`src/rtl/code_shifter_pkg.sv`:
```
// Shared constants for the code_shifter variable-length code packer.
package code_shifter_pkg;

  localparam int DEFAULT_WIDTH = 16;

  // Fill-count width for a queue of 2*w bits (must hold the value 2*w).
  function automatic int cnt_width(input int w);
    return $clog2(2 * w) + 1;
  endfunction

endpackage

```
`src/rtl/code_shifter.sv`:
```
// Packs variable-length codes MSB-first into WIDTH-bit words, with flush support.
// Optional simulation checks are enabled by defining CODE_SHIFTER_ASSERT_EN.
module code_shifter
  import code_shifter_pkg::*;
#(
  parameter int WIDTH = DEFAULT_WIDTH
) (
  input  logic                   clk,
  input  logic                   rst,
  input  logic                   ena_in,
  output logic                   rdy_out,
  input  logic [WIDTH-1:0]       code,
  input  logic [$clog2(WIDTH):0] size,
  input  logic                   flush,
  output logic                   ena_out,
  input  logic                   rdy_in,
  output logic [WIDTH-1:0]       out
);

  localparam int CW = cnt_width(WIDTH);
  localparam int SW = $clog2(WIDTH) + 1;
  localparam int QW = 2 * WIDTH;
  localparam logic [CW-1:0] C_WIDTH = CW'(WIDTH);

  // Queue is MSB-justified: oldest bit at r_q[QW-1], bits below r_cnt stay zero.
  logic [QW-1:0]    r_q;
  logic [CW-1:0]    r_cnt;
  logic             r_pend;
  logic             r_rdy;
  logic             r_ena;
  logic [WIDTH-1:0] r_out;

  logic             w_accept;
  logic             w_free;
  logic             w_pend;
  logic             w_pend_next;
  logic [SW-1:0]    w_size_clamp;
  logic [CW-1:0]    w_size;
  logic [CW-1:0]    w_shamt;
  logic [CW-1:0]    w_cnt_app;
  logic [CW-1:0]    w_cnt_next;
  logic [QW-1:0]    w_code_ext;
  logic [QW-1:0]    w_q_app;
  logic [QW-1:0]    w_q_next;
  logic [WIDTH-1:0] w_out_next;
  logic             w_ena_next;

  assign w_accept     = ena_in && r_rdy;
  assign w_free       = !r_ena || rdy_in;
  assign w_pend       = r_pend || flush;
  assign w_size_clamp = (size > SW'(WIDTH)) ? SW'(WIDTH) : size;
  assign w_size       = CW'(w_size_clamp);
  assign w_code_ext   = {{WIDTH{1'b0}}, code} & ((QW'(1) << w_size) - QW'(1));
  assign w_shamt      = CW'(QW) - r_cnt - w_size;
  assign w_q_app      = r_q | (w_accept ? (w_code_ext << w_shamt) : '0);
  assign w_cnt_app    = r_cnt + (w_accept ? w_size : '0);

  always_comb begin
    w_q_next   = w_q_app;
    w_cnt_next = w_cnt_app;
    w_out_next = r_out;
    w_ena_next = r_ena;
    if (w_free) begin
      if (w_cnt_app >= C_WIDTH) begin
        w_out_next = w_q_app[QW-1 -: WIDTH];
        w_ena_next = 1'b1;
        w_q_next   = w_q_app << WIDTH;
        w_cnt_next = w_cnt_app - C_WIDTH;
      end else if (w_pend && (w_cnt_app != '0)) begin
        // Partial word: the zero bits below cnt provide the padding.
        w_out_next = w_q_app[QW-1 -: WIDTH];
        w_ena_next = 1'b1;
        w_q_next   = '0;
        w_cnt_next = '0;
      end else begin
        w_ena_next = 1'b0;
      end
    end
  end

  assign w_pend_next = w_pend && (w_cnt_next != '0);

  always_ff @(posedge clk) begin
    if (rst) begin
      r_q    <= '0;
      r_cnt  <= '0;
      r_pend <= 1'b0;
      r_rdy  <= 1'b1;
      r_ena  <= 1'b0;
      r_out  <= '0;
    end else begin
      r_q    <= w_q_next;
      r_cnt  <= w_cnt_next;
      r_pend <= w_pend_next;
      r_rdy  <= (w_cnt_next < C_WIDTH) && !w_pend_next;
      r_ena  <= w_ena_next;
      r_out  <= w_out_next;
    end
  end

  assign rdy_out = r_rdy;
  assign ena_out = r_ena;
  assign out     = r_out;

`ifdef CODE_SHIFTER_ASSERT_EN
  always_ff @(posedge clk) begin
    if (!rst) begin
      a_size_range: assert (!(ena_in && (size > SW'(WIDTH))));
      a_cnt_range:  assert (r_cnt <= CW'(QW));
    end
  end
`endif

endmodule

```
`config.mk`:
```
export PLATFORM = ihp-sg13g2
export DESIGN_NAME = code_shifter
export DESIGN_NICKNAME = d
export VERILOG_FILES = /design/src/rtl/code_shifter_pkg.sv /design/src/rtl/code_shifter.sv
export SDC_FILE = /design/constraint.sdc
export NUM_CORES = 1
export LEC_CHECK = 0
export BUFFER_PORTS_ARGS = -buffer_cell sg13g2_buf_2
export CORE_MARGIN = 20
export CORE_UTILIZATION = 45
export CTS_CLUSTER_DIAMETER = 60
export CTS_CLUSTER_SIZE = 6
export DETAILED_ROUTE_END_ITERATION = 12
export SLEW_MARGIN = 5
export SYNTH_ARGS = -nofsm -noshare
export SYNTH_HDL_FRONTEND = slang
export SYNTH_SLANG_ARGS = --single-unit
export TNS_END_PERCENT = 30
```
`constraint.sdc`:
```
create_clock -name clk -period 2.6 [get_ports clk]
set_clock_uncertainty 0.15 [all_clocks]
set_input_delay 0.13 -clock clk [delete_from_list [all_inputs] [get_ports clk]]
set_output_delay 0.13 -clock clk [all_outputs]
set_load 0.05 [all_outputs]
```
`ihp-sg13g2_excerpts/config.mk`:
```
# Some lines of ihp-sg13g2/config.mk
# A value set with ?= is a default, which the design's own settings replace.
export DONT_USE_CELLS += \
sg13g2_lgcp_1 \
sg13g2_sighold \
sg13g2_slgcp_1 \
sg13g2_dfrbp_2
export IO_PLACER_V ?= Metal2
export IO_PLACER_H ?= Metal3
export MIN_ROUTING_LAYER    ?= Metal2
export MAX_ROUTING_LAYER    ?= Metal5
```
`ihp-sg13g2_excerpts/tech.lef`:
```
# Some lines of ihp-sg13g2/lef/sg13g2_tech.lef
LAYER Metal1
  TYPE ROUTING ;
  DIRECTION HORIZONTAL ;
  PITCH 0.42 ;
  WIDTH 0.16 ;
END Metal1
LAYER Metal2
  TYPE ROUTING ;
  DIRECTION VERTICAL ;
  PITCH 0.48 ;
  WIDTH 0.20 ;
END Metal2
LAYER Metal3
  TYPE ROUTING ;
  DIRECTION HORIZONTAL ;
  PITCH 0.42 ;
  WIDTH 0.20 ;
END Metal3
LAYER Metal4
  TYPE ROUTING ;
  DIRECTION VERTICAL ;
  PITCH 0.48 ;
  WIDTH 0.20 ;
END Metal4
LAYER Metal5
  TYPE ROUTING ;
  DIRECTION HORIZONTAL ;
  PITCH 0.42 ;
  WIDTH 0.20 ;
END Metal5
# Some lines of ihp-sg13g2/lef/sg13g2_stdcell.lef
SITE CoreSite
  CLASS CORE ;
  SIZE 0.48 BY 3.78 ;
END CoreSite
```
`ihp-sg13g2_excerpts/setRC.tcl`:
```
# Some lines of ihp-sg13g2/setRC.tcl
# kohm/um and pF/um, for estimates until the routed wires are extracted.
set_layer_rc -layer Metal2 -resistance 2.53519E-03 -capacitance 1.69121E-04
set_layer_rc -layer Metal3 -resistance 1.54329E-03 -capacitance 1.82832E-04
set_layer_rc -layer Metal4 -resistance 6.31424E-04 -capacitance 1.66454E-04
set_layer_rc -layer Metal5 -resistance 6.84051E-04 -capacitance 8.57431E-05
set_wire_rc -signal -resistance 2.07259E-03 -capacitance 1.73072E-04
set_wire_rc -clock -resistance 2.48603E-03 -capacitance 1.44812E-04
```
`ihp-sg13g2_excerpts/cells.lib`:
```
/* Parts of the Liberty data used for synthesis and timing (excerpt, values as in the source).
   Cells: for some kinds of gate, the type with the most instances after synthesis of run 1. Some
   cells of the worst setup path after layout of run 1 are included. Delay tables are given for some
   arcs of that path, cut to the rows and columns near its slews and loads. Where several tables fit
   an arc's edges, the slowest sets its delay; tables that set no delay on this path are left out.
   The other tables are samples, cut to their first index points. Everything else is left out. */
/* ihp-sg13g2/lib/sg13g2_stdcell_typ_1p20V_25C.lib */
library (sg13g2_stdcell_typ_1p20V_25C) {
  delay_model : table_lookup;
  capacitive_load_unit (1,pf);
  leakage_power_unit : "1pW";
  time_unit : "1ns";
  voltage_unit : "1V";
  nom_temperature : 25;
  nom_voltage : 1.2;
  operating_conditions (sg13g2_stdcell_typ_1p20V_25C) {
    process : 1;
    temperature : 25;
    voltage : 1.2;
  }
  power_lut_template (POWER_7x7ds1) {
    variable_1 : input_transition_time;
    variable_2 : total_output_net_capacitance;
  }
  lu_table_template (TIMING_DELAY_7x7ds1) {
    variable_1 : input_net_transition;
    variable_2 : total_output_net_capacitance;
  }
  power_lut_template (passive_POWER_7x1ds1) {
    variable_1 : input_transition_time;
  }
  cell (sg13g2_a21oi_1) {
    area : 9.072;
    cell_leakage_power : 114.477;
    pin (Y) {
      direction : "output";
      function : "!((A1*A2)+B1)";
      max_capacitance : 0.3;
    }
    pin (A1) {
      direction : "input";
      capacitance : 0.00301392;
      rise_capacitance : 0.00298592;
      fall_capacitance : 0.00304192;
    }
    pin (A2) {
      direction : "input";
      capacitance : 0.00304949;
      rise_capacitance : 0.00309582;
      fall_capacitance : 0.00300316;
    }
    pin (B1) {
      direction : "input";
      capacitance : 0.00287829;
      rise_capacitance : 0.0029488;
      fall_capacitance : 0.00280779;
    }
  }
  cell (sg13g2_a221oi_1) {
    area : 14.5152;
    pin (Y) {
      direction : "output";
      function : "!((A1*A2)+(B1*B2)+C1)";
      max_capacitance : 0.3;
      timing () {
        related_pin : "B1";
        timing_sense : negative_unate;
        timing_type : combinational;
        when : "(A1 * !A2 * B2 * !C1)";
        cell_fall (TIMING_DELAY_7x7ds1) {
          index_1 ("0.3294, 0.6408, 1.263");
          index_2 ("0.001, 0.0234, 0.039");
          values ( \
            "0.125271, 0.279726, 0.35872", \
            "0.164035, 0.369101, 0.468489", \
            "0.214233, 0.495308, 0.626451" \
          );
        }
      }
    }
    pin (A1) {
      direction : "input";
      capacitance : 0.00296655;
      rise_capacitance : 0.00294125;
      fall_capacitance : 0.00299185;
    }
    pin (A2) {
      direction : "input";
      capacitance : 0.00300247;
      rise_capacitance : 0.00305076;
      fall_capacitance : 0.00295419;
    }
    pin (B1) {
      direction : "input";
      capacitance : 0.00292453;
      rise_capacitance : 0.00291621;
      fall_capacitance : 0.00293285;
    }
    pin (B2) {
      direction : "input";
      capacitance : 0.00302059;
      rise_capacitance : 0.00308525;
      fall_capacitance : 0.00295594;
    }
    pin (C1) {
      direction : "input";
      capacitance : 0.0028559;
      rise_capacitance : 0.00293337;
      fall_capacitance : 0.00277843;
    }
  }
  cell (sg13g2_buf_1) {
    area : 7.2576;
    pin (X) {
      direction : "output";
      function : "A";
      max_capacitance : 0.3;
      timing () {
        related_pin : "A";
        timing_sense : positive_unate;
        timing_type : combinational;
        cell_fall (TIMING_DELAY_7x7ds1) {
          index_1 ("0.0186, 0.0966, 0.174");
          index_2 ("0.001, 0.0234, 0.039");
          values ( \
            "0.0526983, 0.107891, 0.142774", \
            "0.0854813, 0.142136, 0.177085", \
            "0.105421, 0.163464, 0.198522" \
          );
        }
      }
    }
    pin (A) {
      direction : "input";
      capacitance : 0.00226339;
      rise_capacitance : 0.00229273;
      fall_capacitance : 0.00223405;
    }
  }
  cell (sg13g2_dfrbpq_1) {
    area : 48.9888;
    cell_leakage_power : 510.516;
    pin (Q) {
      direction : "output";
      function : "IQ";
      max_capacitance : 0.3;
      timing () {
        related_pin : "CLK";
        timing_sense : non_unate;
        timing_type : rising_edge;
        cell_fall (TIMING_DELAY_7x7ds1) {
          index_1 ("0.0186, 0.0966");
          index_2 ("0.001, 0.0234");
          values ( \
            "0.154285, 0.209118", \
            "0.191894, 0.246853" \
          );
        }
      }
    }
    pin (CLK) {
      direction : "input";
      capacitance : 0.00276968;
      rise_capacitance : 0.00296935;
      fall_capacitance : 0.00253673;
      internal_power () {
        rise_power (passive_POWER_7x1ds1) {
          index_1 ("0.0186, 0.0966, 0.174");
          values ( \
            "0.0110468, 0.0106605, 0.0106869" \
          );
        }
      }
    }
    pin (D) {
      direction : "input";
      capacitance : 0.00141962;
      rise_capacitance : 0.00140953;
      fall_capacitance : 0.00142972;
    }
    pin (RESET_B) {
      direction : "input";
      capacitance : 0.00508666;
      rise_capacitance : 0.00509659;
      fall_capacitance : 0.00507838;
    }
    ff (IQ,IQN) {
      clear : "RESET_B'";
      clocked_on : "CLK";
      next_state : "D";
    }
  }
  cell (sg13g2_mux2_1) {
    area : 18.144;
    cell_leakage_power : 246.339;
    pin (X) {
      direction : "output";
      function : "(!S*A0)+(S*A1)";
      max_capacitance : 0.3;
      internal_power () {
        related_pin : "S";
        rise_power (POWER_7x7ds1) {
          index_1 ("0.0186, 0.0966, 0.174");
          index_2 ("0.001, 0.0234");
          values ( \
            "0.00907677, 0.00945737", \
            "0.00898543, 0.00934673", \
            "0.00895423, 0.00924473" \
          );
        }
      }
    }
    pin (A0) {
      direction : "input";
      capacitance : 0.00278055;
      rise_capacitance : 0.00282301;
      fall_capacitance : 0.00273808;
    }
    pin (A1) {
      direction : "input";
      capacitance : 0.00288461;
      rise_capacitance : 0.0029269;
      fall_capacitance : 0.00284232;
    }
    pin (S) {
      direction : "input";
      capacitance : 0.00505031;
      rise_capacitance : 0.00509659;
      fall_capacitance : 0.00500403;
    }
  }
  cell (sg13g2_nand2b_1) {
    area : 9.072;
    pin (Y) {
      direction : "output";
      function : "!(!A_N*B)";
      max_capacitance : 0.3;
      timing () {
        related_pin : "A_N";
        timing_sense : positive_unate;
        timing_type : combinational;
        cell_fall (TIMING_DELAY_7x7ds1) {
          index_1 ("0.0966, 0.174, 0.3294");
          index_2 ("0.001, 0.0234, 0.039");
          values ( \
            "0.0948581, 0.191487, 0.25572", \
            "0.11484, 0.211766, 0.276001", \
            "0.142651, 0.240671, 0.305152" \
          );
        }
      }
    }
    pin (A_N) {
      direction : "input";
      capacitance : 0.00224218;
      rise_capacitance : 0.0022721;
      fall_capacitance : 0.00221226;
    }
    pin (B) {
      direction : "input";
      capacitance : 0.00302537;
      rise_capacitance : 0.00314371;
      fall_capacitance : 0.00290704;
    }
  }
  cell (sg13g2_nor2_1) {
    area : 7.2576;
    cell_leakage_power : 82.9235;
    pin (Y) {
      direction : "output";
      function : "!(A+B)";
      max_capacitance : 0.3;
    }
    pin (A) {
      direction : "input";
      capacitance : 0.00304068;
      rise_capacitance : 0.00301218;
      fall_capacitance : 0.00306918;
    }
    pin (B) {
      direction : "input";
      capacitance : 0.00291906;
      rise_capacitance : 0.00299277;
      fall_capacitance : 0.00284534;
    }
  }
  cell (sg13g2_nor3_1) {
    area : 9.072;
    pin (Y) {
      direction : "output";
      function : "!(A+B+C)";
      max_capacitance : 0.3;
      timing () {
        related_pin : "C";
        timing_sense : negative_unate;
        timing_type : combinational;
        cell_fall (TIMING_DELAY_7x7ds1) {
          index_1 ("0.0186, 0.0966");
          index_2 ("0.001, 0.0234");
          values ( \
            "0.0238641, 0.073307", \
            "0.0474234, 0.119443" \
          );
        }
      }
    }
    pin (A) {
      direction : "input";
      capacitance : 0.00301098;
      rise_capacitance : 0.00297013;
      fall_capacitance : 0.00305182;
    }
    pin (B) {
      direction : "input";
      capacitance : 0.00302226;
      rise_capacitance : 0.00301265;
      fall_capacitance : 0.00303188;
    }
    pin (C) {
      direction : "input";
      capacitance : 0.00289876;
      rise_capacitance : 0.00297618;
      fall_capacitance : 0.00282134;
    }
  }
  cell (sg13g2_or4_1) {
    area : 14.5152;
    pin (X) {
      direction : "output";
      function : "(A+B+C+D)";
      max_capacitance : 0.3;
      timing () {
        related_pin : "C";
        timing_sense : positive_unate;
        timing_type : combinational;
        cell_fall (TIMING_DELAY_7x7ds1) {
          index_1 ("0.0186, 0.0966");
          index_2 ("0.001, 0.0234, 0.039");
          values ( \
            "0.166238, 0.252877, 0.294672", \
            "0.191865, 0.279143, 0.320768" \
          );
        }
      }
    }
    pin (A) {
      direction : "input";
      capacitance : 0.00258785;
      rise_capacitance : 0.00260102;
      fall_capacitance : 0.00257468;
    }
    pin (B) {
      direction : "input";
      capacitance : 0.00249715;
      rise_capacitance : 0.00253225;
      fall_capacitance : 0.00246206;
    }
    pin (C) {
      direction : "input";
      capacitance : 0.00246439;
      rise_capacitance : 0.00251537;
      fall_capacitance : 0.00241342;
    }
    pin (D) {
      direction : "input";
      capacitance : 0.00238229;
      rise_capacitance : 0.00248657;
      fall_capacitance : 0.00227801;
    }
  }
}
```
Yosys cells after proc, flatten, opt, wreduce, memory -nomap -nowiden
Cells that the tools add are included.
{"block": "word_totals", "in_bits": 26, "elab_cells": 43, "out_inout_bits": 18, "reg_bits": 57}
{"block": "classes", "n_addsub": 5, "n_reduce_logical": 12, "shifts": 2, "order_cmp": 3, "n_bitwise": 2, "n_mux": 13}
{"operator": "32-bit two-way mux", "n": 4}
{"operator": "16-bit by 32-bit bitwise AND with 32-bit output", "n": 1}
{"operator": "16-bit two-way mux", "n": 2}
{"operator": "32-bit OR", "n": 1}
{"operator": "1-bit by 5-bit << shifter with 32-bit output, first input constant", "n": 1}
{"operator": "32-bit by 6-bit << shifter with 32-bit output", "n": 1}
{"operator": "32-bit by 1-bit subtractor with 32-bit output, second input constant", "n": 1}
{"operator": "6-bit two-way mux", "n": 3}
{"operator": "6-bit nonzero test", "n": 2}
{"operator": "5-bit two-way mux", "n": 2}
{"operator": "6-bit by 5-bit adder with 6-bit output", "n": 1}
{"operator": "6-bit by 5-bit greater-or-equal comparator with 1-bit output, second input constant", "n": 1}
{"operator": "6-bit by 5-bit less-than comparator with 1-bit output, second input constant", "n": 1}
{"operator": "6-bit by 5-bit subtractor with 6-bit output", "n": 1}
{"operator": "6-bit by 5-bit subtractor with 6-bit output, second input constant", "n": 1}
{"operator": "6-bit subtractor, first input constant", "n": 1}
{"operator": "5-bit > comparator, second input constant", "n": 1}
{"operator": "1-bit logical AND", "n": 4}
{"operator": "1-bit logical NOT", "n": 2}
{"operator": "1-bit logical OR", "n": 2}
{"operator": "1-bit two-way mux", "n": 2}
{"operator": "2-bit AND reduction", "n": 1}
{"operator": "2-bit nonzero test", "n": 1}

Longest topological paths before layout
Gate-level depths: netlist of run 1.
{"block": "depth", "word_depth": 13, "depth_mapped": 13, "mapped_depth_nobuf": 9}

Least setup slack after synthesis of run 1
No wires, ideal clock.
{"block": "synth_path", "path_type": "reg2reg", "start": "register r_rdy (netlist: rdy_out)", "end": "register r_q[7]", "slack_ps": 699, "t_required_ps": 2326, "setup_ps": 124, "arrival_time_ps": 1628, "n_path_buf": 3, "period_less_slack_ps": 1901, "path_stages_with_launch": 12, "path_cell_list": "dfrbpq_1 -> nand3b_1 -> buf_1 -> or2_1 -> mux2_1 -> a221oi_1 -> a21o_1 -> a21oi_1 -> or2_1 -> buf_2 -> buf_2 -> nor2_1"}
{"block": "synth_between", "elab_chain_cells": 8, "elab_cells_between_ends": 11, "classes_between": "add/sub (1); order compare (1); mux (5); bitwise (1); reduce/logical (3)"}
{"item": "from (decl)", "line_no": "code_shifter.sv:29", "source": "logic r_rdy;"}
{"item": "from (signal assigned)", "line_no": "code_shifter.sv:95", "source": "r_rdy <= (w_cnt_next < C_WIDTH) && !w_pend_next;"}
{"item": "1-bit logical AND (*)", "line_no": "code_shifter.sv:48", "source": "assign w_accept = ena_in && r_rdy;"}
{"item": "parallel branches: the longest is 6 deep, another holds 6-bit by 5-bit adder with 6-bit output"}
{"item": "32-bit two-way mux (*)", "line_no": "code_shifter.sv:63", "source": "if (w_free) begin"}
{"item": "to (signal assigned)", "line_no": "code_shifter.sv:92", "source": "r_q <= w_q_next;"}
{"item": "to (decl)", "line_no": "code_shifter.sv:26", "source": "logic [QW-1:0] r_q;"}
Mark *: on every way between the ends.
A chain may end at the register's enable or synchronous reset.

Worst setup path after layout of run 1
{"block": "layout_path", "start": "register r_cnt[2]", "end": "register r_q[28]"}
{"block": "layout_between", "elab_chain_cells": 8, "elab_cells_between_ends": 12, "classes_between": "add/sub (3); order compare (1); shift (1); mux (4); bitwise (1); reduce/logical (2)"}
{"item": "from (decl)", "line_no": "code_shifter.sv:27", "source": "logic [CW-1:0] r_cnt;"}
{"item": "from (signal assigned)", "line_no": "code_shifter.sv:93", "source": "r_cnt <= w_cnt_next;"}
{"item": "6-bit subtractor", "line_no": "code_shifter.sv:54", "source": "assign w_shamt = CW'(QW) - r_cnt - w_size;"}
{"item": "6-bit by 5-bit subtractor with 6-bit output", "line_no": "code_shifter.sv:54"}
{"item": "32-bit by 6-bit << shifter with 32-bit output", "line_no": "code_shifter.sv:55", "source": "assign w_q_app = r_q | (w_accept ? (w_code_ext << w_shamt) : '0);"}
{"item": "32-bit two-way mux", "line_no": "code_shifter.sv:55"}
{"item": "32-bit OR", "line_no": "code_shifter.sv:55"}
{"item": "32-bit two-way mux", "line_no": "code_shifter.sv:69", "source": "end else if (w_pend && (w_cnt_app != '0)) begin"}
{"item": "32-bit two-way mux", "line_no": "code_shifter.sv:64", "source": "if (w_cnt_app >= C_WIDTH) begin"}
{"item": "32-bit two-way mux (*)", "line_no": "code_shifter.sv:63"}
Mark *: on every way between the ends. The rest lies on a longest branch, timed or not.

The excerpt's cells in the synthesized netlist of run 1
{"cell": "dfrbpq_1", "n": 57, "total_area_um2": 2792.4}
{"cell": "a21oi_1", "n": 53, "total_area_um2": 480.8}
{"cell": "mux2_1", "n": 51, "total_area_um2": 925.3}
{"cell": "nor2_1", "n": 49, "total_area_um2": 355.6}
{"cell": "nand2b_1", "n": 22, "total_area_um2": 199.6}
{"cell": "a221oi_1", "n": 19, "total_area_um2": 275.8}
{"cell": "nor3_1", "n": 13, "total_area_um2": 117.9}
{"cell": "buf_1", "n": 13, "total_area_um2": 94.3}
{"cell": "or4_1", "n": 1, "total_area_um2": 14.5}
{"cell": "types not in the excerpt (27)", "n": 260, "total_area_um2": 2703.1}
{"cell": "all cells", "n": 538, "total_area_um2": 7959.4}

Cell delays on the worst setup path of the routed design of run 1
Extracted parasitics: loads include the wires, and delays are computed at the effective capacitance, not at the whole load.
{"block": "layout_path_start", "path_type": "reg2reg", "launch_clk_at_ns": 0.3255}
{"cell": "dfrbpq_1", "pins": "CLK->Q", "edges": "rise->fall", "input_wire_delay_ns": 0.0000, "input_transition_ns": 0.0324, "fanout": 6, "output_load_pF": 0.0233, "cell_delay_ns": 0.2153}
{"cell": "buf_1", "pins": "A->X", "edges": "fall->fall", "input_wire_delay_ns": 0.0002, "input_transition_ns": 0.0776, "fanout": 4, "output_load_pF": 0.0173, "cell_delay_ns": 0.1183}
{"cell": "inv_1", "pins": "A->Y", "edges": "fall->rise", "input_wire_delay_ns": 0.0003, "input_transition_ns": 0.0626, "fanout": 3, "output_load_pF": 0.0149, "cell_delay_ns": 0.0794}
{"cell": "o21ai_1", "pins": "B1->Y", "edges": "rise->fall", "input_wire_delay_ns": 0.0001, "input_transition_ns": 0.0740, "fanout": 1, "output_load_pF": 0.0060, "cell_delay_ns": 0.0694}
{"cell": "a221oi_1", "pins": "B2->Y", "edges": "fall->rise", "input_wire_delay_ns": 0.0000, "input_transition_ns": 0.0648, "fanout": 3, "output_load_pF": 0.0240, "cell_delay_ns": 0.3297}
{"cell": "buf_1", "pins": "A->X", "edges": "rise->rise", "input_wire_delay_ns": 0.0007, "input_transition_ns": 0.3523, "fanout": 5, "output_load_pF": 0.0190, "cell_delay_ns": 0.1921}
{"cell": "nor3_1", "pins": "C->Y", "edges": "rise->fall", "input_wire_delay_ns": 0.0001, "input_transition_ns": 0.0896, "fanout": 1, "output_load_pF": 0.0036, "cell_delay_ns": 0.0533}
{"cell": "or4_1", "pins": "C->X", "edges": "fall->fall", "input_wire_delay_ns": 0.0000, "input_transition_ns": 0.0515, "fanout": 3, "output_load_pF": 0.0223, "cell_delay_ns": 0.2594}
{"cell": "nor3_2", "pins": "B->Y", "edges": "fall->rise", "input_wire_delay_ns": 0.0004, "input_transition_ns": 0.1091, "fanout": 8, "output_load_pF": 0.0573, "cell_delay_ns": 0.3479}
{"cell": "a221oi_1", "pins": "B1->Y", "edges": "rise->fall", "input_wire_delay_ns": 0.0008, "input_transition_ns": 0.3839, "fanout": 2, "output_load_pF": 0.0138, "cell_delay_ns": 0.2251}
{"cell": "nand2b_1", "pins": "A_N->Y", "edges": "fall->fall", "input_wire_delay_ns": 0.0003, "input_transition_ns": 0.1752, "fanout": 1, "output_load_pF": 0.0080, "cell_delay_ns": 0.1451}
{"cell": "o21ai_1", "pins": "B1->Y", "edges": "fall->rise", "input_wire_delay_ns": 0.0001, "input_transition_ns": 0.0616, "fanout": 1, "output_load_pF": 0.0054, "cell_delay_ns": 0.0569}
{"block": "layout_path_end", "arrival_time_ns": 2.4204, "t_required_ns": 2.6358, "slack_ns": 0.2154}

==> run summary, run 1 <==
Crit Path Max Fanout - 8
placed cell areas - 8650 um2
Well-Tap Cells - 0
Setup Viol. Count Final - 0
number of synthesized register bits - 57
Min Clock Period, post-route - 2.38 ns
post-CTS setup buffers - 0
# H-tree levels - 4
TritonCTS buffer count - 17
DR iter-0 viols - 257
outcome - finished, violations left
sequential cell area fraction in the yosys report - 0.351
Routed Wire Length - 16500 um
grt ovf - 0
RSZ-0062 raised after global routing - false
Design Area, Final - 9130 um2
Slew @ Worst Pin - 0.498 ns
max-fanout violation count - 1
Netlist cell types - 36
Cells after Synth - 538
Post-synth top flop - dfrbpq_1
Clock Path Buffers - 2
DR WL Metal3 - 7060 um
clock-pin slew on the worst setup and hold paths - 0.03 ns
vias in the first global route - 4192
Hold WC Path Type - in2reg
CTS tree - done
routed wl Metal4 - 603 um
layout cell share with drive strength beyond 1 - 0.109
Max Slew Vio Count - 0
Synth top area share - 0.351
# resized after CTS - 0
wire length on Metal2 - 8870 um
overall routing resource usage - 0.0762
Diodes inserted - 0
CORE AREA - 17000 um2
pre-CTS setup slack - 0.197 ns
worst setup margin - 0.215 ns
CP max stage cell - nor3_2
worst rel slew slack - 0.801
clock latency at the later pin of the worst-skew pair - 0.33 ns
cell row count - 34
largest net degree at the start of global routing - 17
PortBufs - 43
Worst Path Arrival - 2.42 ns
Final nets - 692
final core area utilization - 0.536
chip width - 173 um
Cell Area, Synth - 7960 um2
HPWL Detailed - 13100 um
Hold Vio Cnt, Final - 0
failing checks - max-fanout violations
crit start category - flip-flop
antenna viol nets, final - 0
global-route wire length before repair - 26800 um
Lkg Pwr - 539 nW
area grow syn2layout - 14.7%
I/O Pins - 44
total negative slack - 0 ns
Syn. warnings - 1
First-pass DRT Iterations - 4
Syn Area/Cell - 14.8 um2
slowest stage delay, CP - 0.35 ns
Avg Vias per Cell - 6.23
gpl congestion - 0.503
CP delay by family, top - simple AND/OR/NAND/NOR gates
PD cells - 306 nW/um2
wire per inst - 24.6 um
detailed-route DRC error count - 0
count leader, synth - dfrbpq_1
vias - 4178
Worst Path Class, Setup - reg2reg
area leader, netlist - dfrbpq_1
area of the die - 29900 um2
CP Capture Type - flip-flop
dominant cells by area after synthesis - dfrbpq_1 (35%), mux2_1 (12%), a21oi_1 (6.0%)
effective utilization at floorplan - 0.467
hold_ws - 0.0621 ns
Die Ht - 173 um
initial antenna violation count - 0
Buf+Inv Stages, Crit Path - 3
crit-path cells - buf_1 -> inv_1 -> o21ai_1 -> a221oi_1 -> buf_1 -> nor3_1 -> or4_1 -> nor3_2 -> a221oi_1 -> nand2b_1 -> o21ai_1
fin crit share - 0.917
CTS Root Cell - buf_4
CP required - 2.64 ns
Peak Freq - 419 MHz
Synth top cells by count - dfrbpq_1 (57), a21oi_1 (53), mux2_1 (51)
number of hold buffers added after CTS - 3
clk sinks - 57
max-cap viol count - 0
Max VDD drop - 0.00655 V
## sequential cells by signal, summed over array words and instances (netlist names)
| signal | cells |
|---|---|
| ena_out | 1 |
| out | 16 |
| r_cnt | 6 |
| r_pend | 1 |
| r_q | 32 |
| rdy_out | 1 |
## per-layer routing
metal / vias to the layer above / global-route usage / part of all wire
Metal2: 1924 / 0.197 / 0.54
Metal1: 2126 / - / -
Metal4: 0 / 0.00165 / 0.036
Metal5: - / 0 / 0
Metal3: 128 / 0.116 / 0.43
## stage by stage
stage / std cells / total power [W]
6_report: 671 / 0.00280
5_1_grt: 671 / 0.00293
4_1_cts: 671 / 0.00281
2_1_floorplan: 594 / 0.00190
3_5_place_dp: 644 / 0.00205
3_3_place_gp: 644 / 0.00204
## power by group
group | total, W | internal [W] | switching [W]
clock | 0.000745 | 0.000470 | 0.000274
sequential | 0.00131 | 0.00129 | 0.0000203
combinational | 0.000745 | 0.000322 | 0.000423
total | 0.00280 | 0.00208 | 0.000718
## layout make-up
type	instances	area [um2]
clock buffer	17	392
clock inverter	7	38.1
timing repair buffer	97	827
sequential	57	2790
tie	57	414
inverter	22	120
fill	987	7890
multi-input combinational	414	4550
## worst register-to-register path, stage delays in order (launching register included)
cell and delay, ns:
dfrbpq_1 0.22, buf_1 0.12, inv_1 0.08, o21ai_1 0.07
a221oi_1 0.33, buf_1 0.19, nor3_1 0.05, or4_1 0.26
nor3_2 0.35, a221oi_1 0.23, nand2b_1 0.15, o21ai_1 0.06
## cell usage in the layout, fill, tap and decap left out, types with 4 or more instances in the layout
cell,count
buf_2,44
nor2b_1,12
dfrbpq_1,57
o21ai_1,47
xnor2_1,13
and2_1,25
mux2_1,51
nor2_1,49
mux4_1,4
tiehi,57
and3_1,4
nand3_1,6
nand2b_1,22
a21oi_1,53
buf_1,49
or2_1,11
nand2_1,35
nor3_2,5
inv_1,29
a21o_1,13
nor3_1,13
a221oi_1,19
a22oi_1,10
buf_8,17
## final timing paths
check / to / cells after the start / start / slack [ns]
max: r_q[28] / 11 / r_cnt[2] / 0.22
min: r_cnt[2] / 5 / size[2] / 0.06
max reg2reg: r_q[28] / 11 / r_cnt[2] / 0.22
min reg2reg: out[13] / 2 / out[13] / 0.13
## cells by family (layout without fill, tap and decap cells)
group	count (synthesis)	after routing	share of synthesized area
flops	57	57	0.351
simple gates	200	200	0.222
mux	55	55	0.135
other cells	1	57	0.000912
compound gates	143	143	0.185
xor+xnor	16	16	0.0292
buf+inv	66	143	0.0766
Power figures use the tool's default switching activity.
==> run 2, diff against run 1 <==
Settings changed: CORE_UTILIZATION 45 to 47, PLACE_DENSITY set to 0.66, TNS_END_PERCENT 30 to 20.
==> run summary, run 2 (synthesized netlist as in run 1, its figures left out) <==
Lkg Pwr - 480 nW
CTS tree - done
outcome - finished, violations left
Slew @ Worst Pin - 0.396 ns
Final nets - 693
clock latency at the later pin of the worst-skew pair - 0.33 ns
grt ovf - 0
PortBufs - 43
Peak Freq - 431 MHz
Min Clock Period, post-route - 2.32 ns
# resized after CTS - 0
RSZ-0062 raised after global routing - false
Die Ht - 170 um
hold_ws - 0.0596 ns
P_int - 0.00208 W
highest-count cells in the layout ignoring fill and taps - dfrbpq_1 (57), tiehi (57), a21oi_1 (53)
area grow syn2layout - 14.9%
CP required - 2.65 ns
Hold Vio Cnt, Final - 0
Net Sw Frac - 0.257
r2r setup slk - 0.28 ns
CORE AREA - 16200 um2
First-pass DRT Iterations - 4
TritonCTS buffer count - 17
Hold WC Path Type - in2reg
antenna viol nets, final - 0
Clk pwr share - 0.266
number of hold buffers added after CTS - 3
worst r2r path cells - 11
PnR Total Power - 0.00280 W
global-route wire length before repair - 26300 um
crit path from - r_cnt[1]
Worst Path Arrival - 2.37 ns
CTS Root Cell - buf_4
area of the multi-input gates - 4550 um2
# fillers - 935
HPWL Detailed - 13000 um
# H-tree levels - 4
Crit Path Max Fanout - 7
CP delay by family, top - simple AND/OR/NAND/NOR gates
failing checks - max-fanout violations
Combinational Power Share - 0.268
max-cap viol count - 0
pre-CTS setup slack - 0.273 ns
detailed-route DRC error count - 0
effective utilization at floorplan - 0.492
worst rel slew slack - 0.842
cell row count - 33
PD cells - 306 nW/um2
post-CTS setup buffers - 0
max-fanout violation count - 1
crit-path cells - buf_1 -> nand3b_1 -> nand3b_1 -> a21o_1 -> nand2_1 -> xor2_1 -> buf_2 -> mux2_1 -> a221oi_1 -> nand2b_1 -> o21ai_1
Buf+Inv Stages, Crit Path - 2
overall routing resource usage - 0.0786
I/O Pins - 44
initial antenna violation count - 0
clock-pin slew on the worst setup and hold paths - 0.03 ns
CP max stage cell - xor2_1
Diodes inserted - 0
DR iter-0 viols - 179
Avg Vias per Cell - 6.15
Flop pwr share - 0.466
reg2reg start - r_cnt[1]
CP Capture Type - flip-flop
total negative slack - 0 ns
Routed Wire Length - 16200 um
wire per inst - 24.2 um
layout cell share with drive strength beyond 1 - 0.119
Setup Viol. Count Final - 0
vias in the first global route - 4182
Max VDD drop - 0.00451 V
Well-Tap Cells - 0
slowest stage delay, CP - 0.32 ns
vias - 4134
Max Slew Vio Count - 0
Worst Path Class, Setup - reg2reg
worst hold path cell count - 5
area of the die - 28900 um2
placed insts - 645
number of flip-flops in the largest register - 32
Clock Path Buffers - 2
fin crit share - 0.893
crit start category - flip-flop
Sw Pwr - 0.000719 W
clk sinks - 57
worst reg2reg path endpoint - r_q[19]
Top reg by flops - r_q
chip width - 170 um
FF+latch area - 2790 um2
Final Non-Filler Cells - 672
hold path endpoint - r_cnt[1]
worst setup margin - 0.278 ns
crit-path most repeated cell - nand3b_1
Hold Crit Start - ena_in
gpl congestion - 0.480
largest net degree at the start of global routing - 17
-- run 2: per-stage QoR --
step / cell area, um2 / utilization
floorplan: 8370 / -
CTS: 9140 / 0.566
finish: 9140 / 0.566
detailed placement: 8670 / 0.536
global placement: 8670 / 0.536
global route: 9140 / 0.566
-- run 2: routing by layer --
metal | wire length (um) | GRT usage | vias up
Metal1 | - | - | 2127
Metal3 | 7080 | 0.122 | 99
Metal5 | 8 | 0 | -
Metal4 | 468 | 0 | 3
Metal2 | 8680 | 0.202 | 1905
-- run 2: layout make-up --
type                            instances  share of cell area
Clock buffer                           17              0.0429
Clock inverter                          7             0.00417
Inverter                               22              0.0131
Multi-Input combinational cell        414               0.498
Sequential cell                        57               0.305
Tie cell                               57              0.0452
Timing Repair Buffer                   98              0.0917
-- run 2: power by group through the flow --
stage	Combinational, W	Clock (W)	Sequential [W]
2_1_floorplan	0.000544	0	0.00135
4_1_cts	0.000744	0.000757	0.00131
3_5_place_dp	0.000736	0	0.00132
6_report	0.000752	0.000744	0.00131
5_1_grt	0.000810	0.000795	0.00131
3_3_place_gp	0.000727	0	0.00132
-- run 2: how the worst max path moves through the flow --
| stage | to | depth (start not counted) | slack (ns) |
|---|---|---|---|
| final | r_q[19] | 11 | 0.28 |
| after global placement | r_q[19] | 12 | 0.32 |
| after floorplan | r_q[7] | 11 | 0.70 |
| after CTS | r_q[28] | 12 | 0.31 |
| after global routing | out[12] | 12 | 0.11 |
| after detailed placement | r_q[19] | 12 | 0.27 |
-- run 2: worst register-to-register path, stage delays in order, from the launching register on --
cell and delay [ns]:
dfrbpq_1 0.26, buf_1 0.15, nand3b_1 0.15, nand3b_1 0.09
a21o_1 0.18, nand2_1 0.13, xor2_1 0.32, buf_2 0.20
mux2_1 0.17, a221oi_1 0.22, nand2b_1 0.13, o21ai_1 0.05
